$ cat config.mk
export PLATFORM = asap7
export DESIGN_NAME = pc_sequencer_flat
export DESIGN_NICKNAME = d
export VERILOG_FILES = /design/src/rtl/pc_sequencer_if.sv /design/src/rtl/pc_sequencer.sv /design/src/flat_wrapper.sv
export SDC_FILE = /design/constraint.sdc
export NUM_CORES = 1
export LEC_CHECK = 0
export BUFFER_PORTS_ARGS = -buffer_cell BUFx2_ASAP7_75t_R
export CAP_MARGIN = 20
export CELL_PAD_IN_SITES_DETAIL_PLACEMENT = 1
export CELL_PAD_IN_SITES_GLOBAL_PLACEMENT = 2
export CORE_ASPECT_RATIO = 2
export CORE_UTILIZATION = 34
export CORNER = WC
export CTS_CLUSTER_SIZE = 10
export DETAILED_ROUTE_END_ITERATION = 7
export PLACE_DENSITY_LB_ADDON = 0.1
export SYNTH_ARGS = -nofsm -noshare
export SYNTH_HDL_FRONTEND = slang
export SYNTH_SLANG_ARGS = --single-unit
$ cat constraint.sdc
# times in ps, capacitances in fF
create_clock -name clk -period 822 [get_ports clk]
set_input_delay 82.2 -clock clk [delete_from_list [all_inputs] [get_ports clk]]
set_output_delay 82.2 -clock clk [all_outputs]
set_load 2 [all_outputs]
$ cat src/rtl/pc_sequencer_if.sv
// rtl/pc_sequencer_if.sv - control/status bundle between pipeline and PC sequencer
// Ports (slave = sequencer side):
//   inputs : stall, exc, branch, branch_cond, alu_flag, branch_target,
//            jump, call, jump_target, ret
//   outputs: pc, next_pc, redirect, ras_empty, ras_ovf, ras_unf
interface pc_sequencer_if #(
  parameter int ADDR_W = 32,
  parameter int FLAG_W = 4
);
  logic              stall;
  logic              exc;
  logic              branch;
  logic [FLAG_W-1:0] branch_cond;
  logic [FLAG_W-1:0] alu_flag;
  logic [ADDR_W-1:0] branch_target;
  logic              jump;
  logic              call;
  logic [ADDR_W-1:0] jump_target;
  logic              ret;
  logic [ADDR_W-1:0] pc;
  logic [ADDR_W-1:0] next_pc;
  logic              redirect;
  logic              ras_empty;
  logic              ras_ovf;
  logic              ras_unf;

  modport master (
    output stall, exc, branch, branch_cond, alu_flag, branch_target,
           jump, call, jump_target, ret,
    input  pc, next_pc, redirect, ras_empty, ras_ovf, ras_unf
  );

  modport slave (
    input  stall, exc, branch, branch_cond, alu_flag, branch_target,
           jump, call, jump_target, ret,
    output pc, next_pc, redirect, ras_empty, ras_ovf, ras_unf
  );
endinterface

$ cat src/rtl/pc_sequencer.sv
// rtl/pc_sequencer.sv - program counter sequencer with return-address stack
// Ports:
//   clk   : rising-edge clock
//   reset : synchronous, active-high reset
//   bus   : pc_sequencer_if.slave (redirect requests in; pc, next_pc,
//           redirect and RAS status out)
module pc_sequencer #(
  parameter int                ADDR_W     = 32,
  parameter int                FLAG_W     = 4,
  parameter int                RAS_DEPTH  = 4,
  parameter logic [ADDR_W-1:0] RESET_ADDR = '0,
  parameter logic [ADDR_W-1:0] EXC_VECTOR = 'h80
) (
  input logic           clk,
  input logic           reset,
  pc_sequencer_if.slave bus
);
  localparam int PW = $clog2(RAS_DEPTH);
  localparam int CW = PW + 1;
  localparam logic [CW-1:0]     RAS_FULL = CW'(RAS_DEPTH);
  localparam logic [CW-1:0]     CNT_ONE  = {{(CW-1){1'b0}}, 1'b1};
  localparam logic [PW-1:0]     PTR_ONE  = {{(PW-1){1'b0}}, 1'b1};
  localparam logic [ADDR_W-1:0] PC_ONE   = {{(ADDR_W-1){1'b0}}, 1'b1};

  logic [ADDR_W-1:0] pc_q;
  logic [ADDR_W-1:0] pc_inc;
  logic [ADDR_W-1:0] next_pc_c;
  logic [ADDR_W-1:0] ras_top;
  logic [ADDR_W-1:0] ras_mem [RAS_DEPTH];
  // ras_ptr is the next write slot; the top of stack sits just below it.
  logic [PW-1:0]     ras_ptr;
  logic [CW-1:0]     ras_cnt;
  logic              ovf_q;
  logic              unf_q;

  logic taken;
  logic ras_has;
  logic call_eff;
  logic live;
  logic do_push;
  logic do_pop;
  logic unf_set;

  always_comb begin
    pc_inc   = pc_q + PC_ONE;
    ras_top  = ras_mem[ras_ptr - PTR_ONE];
    ras_has  = (ras_cnt != '0);
    taken    = bus.branch && (bus.alu_flag == bus.branch_cond);
    // A call issued together with ret is dropped entirely, even when the
    // ret itself falls through on an empty stack.
    call_eff = bus.call && !bus.ret;
    live     = !bus.stall && !bus.exc;

    next_pc_c = pc_inc;
    if (bus.exc)                  next_pc_c = EXC_VECTOR;
    else if (bus.stall)           next_pc_c = pc_q;
    else if (bus.ret && ras_has)  next_pc_c = ras_top;
    else if (taken)               next_pc_c = bus.branch_target;
    else if (bus.jump || call_eff) next_pc_c = bus.jump_target;

    do_pop  = live && bus.ret && ras_has;
    unf_set = live && bus.ret && !ras_has;
    // Push only when the call actually won: no ret, no taken branch above it.
    do_push = live && call_eff && !taken;
  end

  always_ff @(posedge clk) begin
    if (reset) begin
      pc_q    <= RESET_ADDR;
      ras_ptr <= '0;
      ras_cnt <= '0;
      ovf_q   <= 1'b0;
      unf_q   <= 1'b0;
    end else begin
      pc_q <= next_pc_c;
      if (do_push) begin
        ras_ptr <= ras_ptr + PTR_ONE;
        // When full, the write slot already holds the oldest entry, so the
        // pointer advance alone makes the overwrite circular.
        if (ras_cnt == RAS_FULL) ovf_q   <= 1'b1;
        else                     ras_cnt <= ras_cnt + CNT_ONE;
      end
      if (do_pop) begin
        ras_ptr <= ras_ptr - PTR_ONE;
        ras_cnt <= ras_cnt - CNT_ONE;
      end
      if (unf_set) unf_q <= 1'b1;
    end
  end

  // Entry storage is not reset; contents are only read while count is non-zero.
  always_ff @(posedge clk) begin
    if (!reset && do_push) ras_mem[ras_ptr] <= pc_inc;
  end

  assign bus.pc        = pc_q;
  assign bus.next_pc   = next_pc_c;
  assign bus.redirect  = !bus.stall && (next_pc_c != pc_inc);
  assign bus.ras_empty = (ras_cnt == '0);
  assign bus.ras_ovf   = ovf_q;
  assign bus.ras_unf   = unf_q;
endmodule
$ cat src/flat_wrapper.sv
// flat-port wrapper written by rule: the top's interface ports become plain ports
module pc_sequencer_flat 
#(
  parameter int                ADDR_W     = 32,
  parameter int                FLAG_W     = 4,
  parameter int                RAS_DEPTH  = 4,
  parameter logic [ADDR_W-1:0] RESET_ADDR = '0,
  parameter logic [ADDR_W-1:0] EXC_VECTOR = 'h80
)
  (clk, reset, bus_stall, bus_exc, bus_branch, bus_branch_cond, bus_alu_flag, bus_branch_target, bus_jump, bus_call, bus_jump_target, bus_ret, bus_pc, bus_next_pc, bus_redirect, bus_ras_empty, bus_ras_ovf, bus_ras_unf);
  pc_sequencer_if #(.ADDR_W(ADDR_W), .FLAG_W(FLAG_W)) bus_i ();
  input logic clk;
  input logic reset;
  input wire logic [$bits(bus_i.stall)-1:0] bus_stall;
  input wire logic [$bits(bus_i.exc)-1:0] bus_exc;
  input wire logic [$bits(bus_i.branch)-1:0] bus_branch;
  input wire logic [$bits(bus_i.branch_cond)-1:0] bus_branch_cond;
  input wire logic [$bits(bus_i.alu_flag)-1:0] bus_alu_flag;
  input wire logic [$bits(bus_i.branch_target)-1:0] bus_branch_target;
  input wire logic [$bits(bus_i.jump)-1:0] bus_jump;
  input wire logic [$bits(bus_i.call)-1:0] bus_call;
  input wire logic [$bits(bus_i.jump_target)-1:0] bus_jump_target;
  input wire logic [$bits(bus_i.ret)-1:0] bus_ret;
  output wire logic [$bits(bus_i.pc)-1:0] bus_pc;
  output wire logic [$bits(bus_i.next_pc)-1:0] bus_next_pc;
  output wire logic [$bits(bus_i.redirect)-1:0] bus_redirect;
  output wire logic [$bits(bus_i.ras_empty)-1:0] bus_ras_empty;
  output wire logic [$bits(bus_i.ras_ovf)-1:0] bus_ras_ovf;
  output wire logic [$bits(bus_i.ras_unf)-1:0] bus_ras_unf;
  assign bus_i.stall = bus_stall;
  assign bus_i.exc = bus_exc;
  assign bus_i.branch = bus_branch;
  assign bus_i.branch_cond = bus_branch_cond;
  assign bus_i.alu_flag = bus_alu_flag;
  assign bus_i.branch_target = bus_branch_target;
  assign bus_i.jump = bus_jump;
  assign bus_i.call = bus_call;
  assign bus_i.jump_target = bus_jump_target;
  assign bus_i.ret = bus_ret;
  assign bus_pc = bus_i.pc;
  assign bus_next_pc = bus_i.next_pc;
  assign bus_redirect = bus_i.redirect;
  assign bus_ras_empty = bus_i.ras_empty;
  assign bus_ras_ovf = bus_i.ras_ovf;
  assign bus_ras_unf = bus_i.ras_unf;
  pc_sequencer #(.ADDR_W(ADDR_W), .FLAG_W(FLAG_W), .RAS_DEPTH(RAS_DEPTH), .RESET_ADDR(RESET_ADDR), .EXC_VECTOR(EXC_VECTOR)) u_core (.clk(clk), .reset(reset), .bus(bus_i));
endmodule
* Word-level counts from Yosys, hierarchy flattened
Memories as Yosys holds them, arrays and structs flattened. Cells that the tools add are included.
Storage, ports and cells: memories kept 1, register bits after elaboration 39, bits in writable memories 128
Cells by class: mux-type cells 12, add/sub/neg operators 5, reduce and logical (&&, ||, !) cells 23, eq/ne operators 4
Memory list:
- u_core.ras_mem | words 4, width 32, read ports 1, clocked after memory_dff 0, write ports 1, RTL line pc_sequencer.sv:29 | logic [ADDR_W-1:0] ras_mem [RAS_DEPTH];
Operator list (count):
- $mux 32 | 5
- $add 32x1->32 const B | 1
- $ne 32x32->1 | 1
- $logic_and 1x1->1 | 11
- $mux 3 | 3
- $logic_not 1->1 | 6
- $eq 4x4->1 | 1
- $mux 2 | 2
- $reduce_and 2->1 | 2
- $add 3x1->3 const B | 1
- $eq 3x3->1 const B | 1
- $logic_not 3->1 | 1
- $reduce_bool 3->1 | 1
- $sub 3x1->3 const B | 1
- $add 2x1->2 const B | 1
- $mux 1 | 2
- $ne 2x1->1 const B | 1
- $reduce_bool 2->1 | 1
- $sub 2x1->2 const B | 1
- $logic_or 1x1->1 | 1

* Depth between registers and ports, before layout
Gate-level depths: netlist of run 1.
depth in word-level cells 10, mapped depth 14, gate-level depth less buffers 11

* Worst setup path after synthesis of run 1
Ideal clock, no wire load.
kind reg-to-output, start point register u_core.pc_q[5] (netlist: u_core.bus.pc[5]), end point output bus_redirect, buffers on the path 2, arrival time 753.5 ps, setup slack -13.7 ps, stages on the path, launching flop included 13, required time 739.8 ps, path through DFFHQNx1 OR4x1 BUFx6f OR5x1 BUFx6f OR4x1 XNOR2x2 OR2x2 AOI221x1 XNOR2x2 OR5x1 OR5x1 OA31x2
On the way: cells in the longest elaborated chain, start to end 8
Ends and longest elaborated chain:
- start, declared | RTL line pc_sequencer.sv:25 | logic [ADDR_W-1:0] pc_q;
- start signal, assigned | RTL line pc_sequencer.sv:75 | pc_q <= next_pc_c;
- $add 32x1->32 | RTL line pc_sequencer.sv:45 | pc_inc = pc_q + PC_ONE;
- $mux 32 | RTL line pc_sequencer.sv:59 | else if (bus.jump || call_eff) next_pc_c = bus.jump_target;
- $mux 32 | RTL line pc_sequencer.sv:58 | else if (taken) next_pc_c = bus.branch_target;
- $mux 32 | RTL line pc_sequencer.sv:57 | else if (bus.ret && ras_has) next_pc_c = ras_top;
- $mux 32 | RTL line pc_sequencer.sv:56 | else if (bus.stall) next_pc_c = pc_q;
- $mux 32 | RTL line pc_sequencer.sv:55 | if (bus.exc) next_pc_c = EXC_VECTOR;
- $ne 32x32->1 (*) | RTL line pc_sequencer.sv:98 | assign bus.redirect = !bus.stall && (next_pc_c != pc_inc);
- $logic_and 1x1->1 (*) | RTL line pc_sequencer.sv:98
- end, declared | RTL line flat_wrapper.sv:26 | output wire logic [$bits(bus_i.redirect)-1:0] bus_redirect;
Every way passes the cells marked *; elsewhere a longest branch is shown, timed or not.

* Worst setup path after layout of run 1
start point register u_core.pc_q[0] (netlist: u_core.bus.pc[0]), end point output bus_redirect
Same word-level chain as after synthesis.

==> results_dict.tcl, run 1 <==
set metrics [dict create \
    share_of_final_layout_standard_cells_stronger_than_drive_strength_1_pct 47.8 \
    report.final.setup_viol 3 \
    run_status "finished, violations left" \
    timing_hold_violations_final 0 \
    max_cap_viol_count 0 \
    seq_area_frac_synth_pct 31.7 \
    power.density_cell_area_mw_per_mm2 3230 \
    place.port_buffers 147 \
    routedWlPerCell_um 3.14 \
    cp_class "reg2out" \
    grt_overflow_total 0 \
    timing.critical_path.to_type "output port" \
    drt_iter0_markers 212 \
    yosys_warnings 1 \
    htree_levels 4 \
    multi_input_comb_area_um2 91.6 \
    fp.dieH_um 32.0 \
    worstSkewPairLatency_ps 121 \
    slew_viol_final 0 \
    power.switching_fraction_pct 26.5 \
    floorplan_die_width_um 17.0 \
    gp_routability_congestion 0.631 \
    m4_usage_pct 2.22 \
    cells_after_synthesis 1268 \
    p_total_uw 594 \
    internal_power_uw 434 \
    slew_headroom_pct 23.8 \
    cts-root-buf "BUFx8_ASAP7_75t_R" \
    busiest_layer "M3" \
    violations_in_the_final_reports "setup timing" \
    drt_via_density 7.42 \
    coreArea_um2 444 \
    share_clk_of_total_power_pct 40.4 \
    final_nets 1562 \
    power.switching_uw 158 \
    global_route.usage.m3_pct 28.0 \
    use_m2_pct 23.3 \
    worstPathRequired_ps 740 \
    largest_net_degree_at_the_start_of_global_routing 54 \
    die-area_um2 545 \
    unrepaired_setup_endpoints_after_global_routing "yes" \
    ys.flop_type "DFFHQNx1_ASAP7_75t_R" \
    finClkSkew_ps 14.0 \
    starting_utilization_of_the_core_area_pct 34.5 \
    n_fill_cell 2900 \
    grt_pass1_wl_um 7530 \
    seq_cell_area_um2 48.7 \
    area_growth_pct 20.0 \
    final_wl_um 5380 \
    cts-buffers-inserted 17 \
    total_iterations_of_the_first_detailed_routing_run 4 \
    cellLeakagePower_nw 2510 \
    peakVddDrop_v 0.00162 \
    pre_cts_slack_ps -6.25 \
    fmax_mhz 1060 \
    startpoint_type "flop" \
    post_synth.cell_area_avg_um2 0.121 \
    timing_worst_slew_pin_value_ps 244 \
    fp-row-count 110 \
    layout_cells_excl_fill 1715 \
    worst_setup_hold_path_clk_slew_ps 20 \
    final_critical_path_setup_slack_ps -123 \
    timing.final.crit_period_ps 945 \
    drcViolationCount 0 \
    comb_power_share_pct 20.4 \
    power.sequential.fraction_pct 39.3 \
    arrival_ps 863 \
    number_of_synthesized_register_bits 167 \
    detail-route-antenna-nets 0 \
    crit_fanout 9 \
    place_inst 1677 \
    numClockSinks 167 \
    first_global_vias 11651 \
    post_synth_instance_area_um2 153 \
    cts_tree "done" \
    timing.hold.worst.class "in2reg" \
    yosys.cell_types.count 38 \
    global_route.usage.total_pct 11.7 \
    postSynth.asyncResetShare_pct 0 \
    floorplan.io_pins 148 \
    setup_tns_ps -138 \
    cts_buffer_depth 2 \
    vias 12720 \
    hpwl_after_detailed_placement_um 4220 \
    insertedDiodeCount 0 \
    timing.final.crit_share_pct 115 \
    synth.net_count 1348 \
]
-- cells in the final DEF, fill, tap and decap left out, drive strengths merged, types with 4 or more instances in the layout --
cell    instances
OA31            7
NOR3            5
OR2            28
OA22            5
AO32           13
NOR2           39
NAND3           4
OR4            22
BUF           324
AND3           21
AO221          20
XOR2           10
AOI221          7
AOI21          14
OAI21          18
OR3            47
AO21           56
XNOR2          29
OR5            11
OA21          154
AND4            5
AND2           66
INV           130
DFFHQN        167
NAND2         192
AO22            8
OA211          67
OA33            4
AOI22           6
-- sequential cells by signal, indices dropped and copies added, names as in the netlist --
register and flops:
u_core.bus.pc 32, u_core.bus.ras_ovf 1, u_core.bus.ras_unf 1, u_core.ras_cnt 3, u_core.ras_mem 128, u_core.ras_ptr 2
-- routing by layer --
metal  up-vias  wire length [µm]
M7           -                 0
M6           0                 0
M2        7282              1910
M5           0               120
M4          97               301
M1        4767                 -
M3         574              3050
-- power groups by stage --
stage	clock network, mW	registers [mW]	logic (mW)
CTS	0.243	0.233	0.120
global route	0.248	0.234	0.126
detailed placement	0	0.239	0.119
finish	0.240	0.233	0.121
floorplan	0	0.238	0.0887
global placement	0	0.239	0.119
-- critical path: stages (launching register included) --
cell                  delay (ps)
DFFHQNx1_ASAP7_75t_R          81
OR5x1_ASAP7_75t_R             81
OR5x1_ASAP7_75t_R             77
BUFx6f_ASAP7_75t_R            37
OR4x1_ASAP7_75t_R             57
AO32x1_ASAP7_75t_R            52
OR2x2_ASAP7_75t_R             40
AO221x1_ASAP7_75t_R           43
OR5x1_ASAP7_75t_R             74
OR5x1_ASAP7_75t_R             70
OR4x1_ASAP7_75t_R             57
OA31x2_ASAP7_75t_R            44
BUFx6f_ASAP7_75t_R            30
-- through the flow --
stage | hold WS, ps | util (%) | area (µm²)
finish | 57.6 | 41.4 | 184
global route | 50.5 | 41.4 | 184
CTS | 50.4 | 41.4 | 184
detailed placement | 95.5 | 39.3 | 174
global placement | 95.4 | 39.3 | 174
floorplan | 76.3 | - | 153
-- Yosys cell counts (all sizes together), types with 8 or more instances --
cell	instances	share of area (%)
DFFHQN	167	32
AO32	13	0.99
OR4	22	1.5
OA21	154	10
NOR2	39	2.2
AO221	20	1.9
NAND2	192	11
INV	126	3.6
OA211	67	5.1
AND3	21	1.2
XNOR2	29	3.0
BUF	104	5.1
OR2	28	1.6
XOR2	10	1.0
AOI21	14	1.1
OAI21	18	1.4
AND2	66	3.8
OR3	47	2.7
AO22	8	0.68
OR5	11	0.84
AO21	56	3.2
-- kinds of logic after synthesis --
logic type             count (synthesis)  synth area share (%)
XOR/XNOR                              39                  4.09
flip-flops                           167                  31.7
AND/OR/NAND/NOR                      443                  26.3
AO/OA/AOI/OAI                        389                  29.2
buffers and inverters                230                  8.68
-- cell type report --
type	count	share of cell area [%]
clock buffer	25	3.86
clock inverter	7	0.752
inverter	126	3.01
multi-input combinational	871	49.7
sequential	167	26.5
tap	220	3.48
timing repair buffer	299	12.7
-- repair_timing --
action                                  in CTS  in global routing
hold buffers                                 0                  0
pin swaps                                    2                  3
resized for setup                           12                  6
setup buffers                                3                  3
endpoints found under the setup margin       4                  4
-- worst paths after layout --
| check | from | end | slack, ps | depth (start not counted) |
|---|---|---|---|---|
| worst max-delay path | u_core.bus.pc[0]$_SDFF_PP0_ | bus_redirect | -123 | 12 |
| worst min register to register | u_core.ras_mem[1][18]$_DFFE_PP_ | u_core.ras_mem[1][18]$_DFFE_PP_ | 96 | 2 |
| worst min-delay path | bus_branch_target[10] | u_core.bus.pc[10]$_SDFF_PP0_ | 58 | 4 |
| worst max register to register | u_core.bus.pc[0]$_SDFF_PP0_ | u_core.bus.pc[24]$_SDFF_PP0_ | 207 | 11 |
Note: power is estimated with default switching activity, not from simulation.
==> run 2: changes to the inputs <==
--- a/config.mk
+++ b/config.mk
@@ -12,9 +12,10 @@
 export CORE_ASPECT_RATIO = 2
 export CORE_UTILIZATION = 34
 export CORNER = WC
-export CTS_CLUSTER_SIZE = 10
+export CTS_CLUSTER_SIZE = 12
 export DETAILED_ROUTE_END_ITERATION = 7
-export PLACE_DENSITY_LB_ADDON = 0.1
+export GPL_TIMING_DRIVEN = 0
+export PLACE_DENSITY = 0.9
 export SYNTH_ARGS = -nofsm -noshare
 export SYNTH_HDL_FRONTEND = slang
 export SYNTH_SLANG_ARGS = --single-unit
==> run 2 against run 1 <==
Total power decreased by 1.4%. Setup slack got worse by 42 ps. Critical path depth increased by 1. Wire length increased by 5.1%. Worst hold slack got worse by 43 ps. Non-clock buffer count decreased by 9. The flow still finishes with violations (setup timing). Fmax decreased by 4.3%. Combinational power about the same. Sequential share of layout area increased by 0.11 points.
==> results_dict.tcl, run 2 (synthesis results as in run 1) <==
set metrics [dict create \
    run_status "finished, violations left" \
    violations_in_the_final_reports "setup timing" \
    report.final.setup_viol 4 \
    mostFrequentLayoutCell "BUFx2_ASAP7_75t_R" \
    worstPathRequired_ps 740 \
    grt_overflow_total 0 \
    most-common-layout-cells "BUFx2_ASAP7_75t_R (270), NAND2x1_ASAP7_75t_R (191), DFFHQNx1_ASAP7_75t_R (166), OA21x2_ASAP7_75t_R (154), INVx1_ASAP7_75t_R (125)" \
    vias 13265 \
    post-route-cell-area_um2 183 \
    layout_cells_excl_fill 1705 \
    slew_headroom_pct 36.0 \
    timing_hold_violations_final 0 \
    cts-buffers-inserted 17 \
    worstSkewPairLatency_ps 120 \
    first_global_vias 12395 \
    place.port_buffers 143 \
    cellLeakagePower_nw 2480 \
    timing.final.crit_period_ps 987 \
    cp_class "reg2out" \
    final_core_utilization_pct 41.2 \
    timing_worst_slew_pin_value_ps 205 \
    arrival_ps 905 \
    numClockSinks 167 \
    power.density_cell_area_mw_per_mm2 3200 \
    drt_via_density 7.78 \
    largest_net_degree_at_the_start_of_global_routing 17 \
    share_of_final_layout_standard_cells_stronger_than_drive_strength_1_pct 47.7 \
    p_total_uw 585 \
    wirelength_m2_um 1780 \
    peakVddDrop_v 0.00195 \
    dr_wl_m4_um 537 \
    hpwl_after_detailed_placement_um 4340 \
    wl_m3_um 2970 \
    area_growth_pct 19.4 \
    total_iterations_of_the_first_detailed_routing_run 4 \
    timing.hold.worst.class "in2reg" \
    unrepaired_setup_endpoints_after_global_routing "yes" \
    detail-route-antenna-nets 0 \
    final_nets 1553 \
    gp_routability_congestion 0.640 \
    worst_setup_hold_path_clk_slew_ps 20 \
    slew_viol_final 0 \
    pre_cts_slack_ps -121 \
    routedWlPerCell_um 3.32 \
    fp.dieH_um 32.0 \
    final_critical_path_setup_slack_ps -165 \
    fp-row-count 110 \
    global_route.usage.total_pct 12.4 \
    starting_utilization_of_the_core_area_pct 34.5 \
    drcViolationCount 0 \
    fmax_mhz 1010 \
    placedInstanceArea_um2 170 \
    floorplan.io_pins 148 \
    finClkSkew_ps 11.6 \
    cts_buffer_depth 2 \
    cts_tree "done" \
    htree_levels 4 \
    final_wl_um 5660 \
    timing.final.crit_share_pct 120 \
    grt_pass1_wl_um 7970 \
    setup_tns_ps -223 \
    insertedDiodeCount 0 \
    hold_buffers 0 \
    hold-worst-slack_ps 14.7 \
    floorplan_die_width_um 17.0 \
    coreArea_um2 444 \
    top_register "u_core.ras_mem" \
    max_cap_viol_count 0 \
    largest_reg_flops 128 \
    die-area_um2 545 \
    drt_iter0_markers 275 \
    timing.critical_path.to_type "output port" \
    cts-root-buf "BUFx8_ASAP7_75t_R" \
    crit_fanout 5 \
    place_inst 1631 \
    startpoint_type "flop" \
]
run 2: cell count changes in the layout (fill, tap and decap cells not counted), sizes merged:
cell / before / now
INV: 130 / 129
BUF: 324 / 314
CKINVDC: 3 / 4
run 2: layout make-up:
cell class	count	area [µm²]
tap	220	6.42
inverter	126	5.53
clock inverter	7	1.62
multi-input combinational	871	91.9
timing repair buffer	186	14.0
sequential	167	48.7
clock buffer	24	6.81
fill	2838	261
buffer	104	8.24
run 2: layer usage:
layer  share of wire (%)  vias up  GRT usage (%)
M3                    53      899           27.3
M2                    32     7475           23.4
M1                     -     4749              -
M5                   6.4        2           5.56
M7                     0        -              0
M4                   9.5      140           3.72
M6                     0        0              0
run 2: path summary, 6_finish.rpt:
check	startpoint	endpoint	slack, ps	depth (start not counted)
hold / removal	reset	u_core.bus.pc[10]$_SDFF_PP0_	15	2
setup / recovery	u_core.bus.pc[5]$_SDFF_PP0_	bus_redirect	-165	13
hold reg to reg	u_core.bus.ras_ovf$_SDFFE_PP0P_	u_core.bus.ras_ovf$_SDFFE_PP0P_	81	1
setup reg to reg	u_core.bus.pc[5]$_SDFF_PP0_	u_core.bus.pc[24]$_SDFF_PP0_	144	12
run 2: critical path: stages (launching register included):
cell and delay [ps]:
DFFHQNx1_ASAP7_75t_R 84, OR4x1_ASAP7_75t_R 67, BUFx6f_ASAP7_75t_R 35, OR5x1_ASAP7_75t_R 94, BUFx6f_ASAP7_75t_R 41, OR3x1_ASAP7_75t_R 48, XNOR2x2_ASAP7_75t_R 54, OR2x2_ASAP7_75t_R 43
AO221x1_ASAP7_75t_R 43, OR5x1_ASAP7_75t_R 64, OR5x1_ASAP7_75t_R 81, OR4x1_ASAP7_75t_R 58, OA31x2_ASAP7_75t_R 42, BUFx6f_ASAP7_75t_R 29
run 2: power breakdown:
part           switching (mW)  internal (mW)
Clock                  0.0883          0.143
Combinational          0.0542         0.0634
Sequential             0.0144          0.219
run 2: timing repair:
action                                  in CTS  in global routing
gates resized for setup                     30                 12
gates cloned                                 1                  0
endpoints found under the setup margin      17                 11
setup buffers                               33                 10
pin swaps                                   17                 14
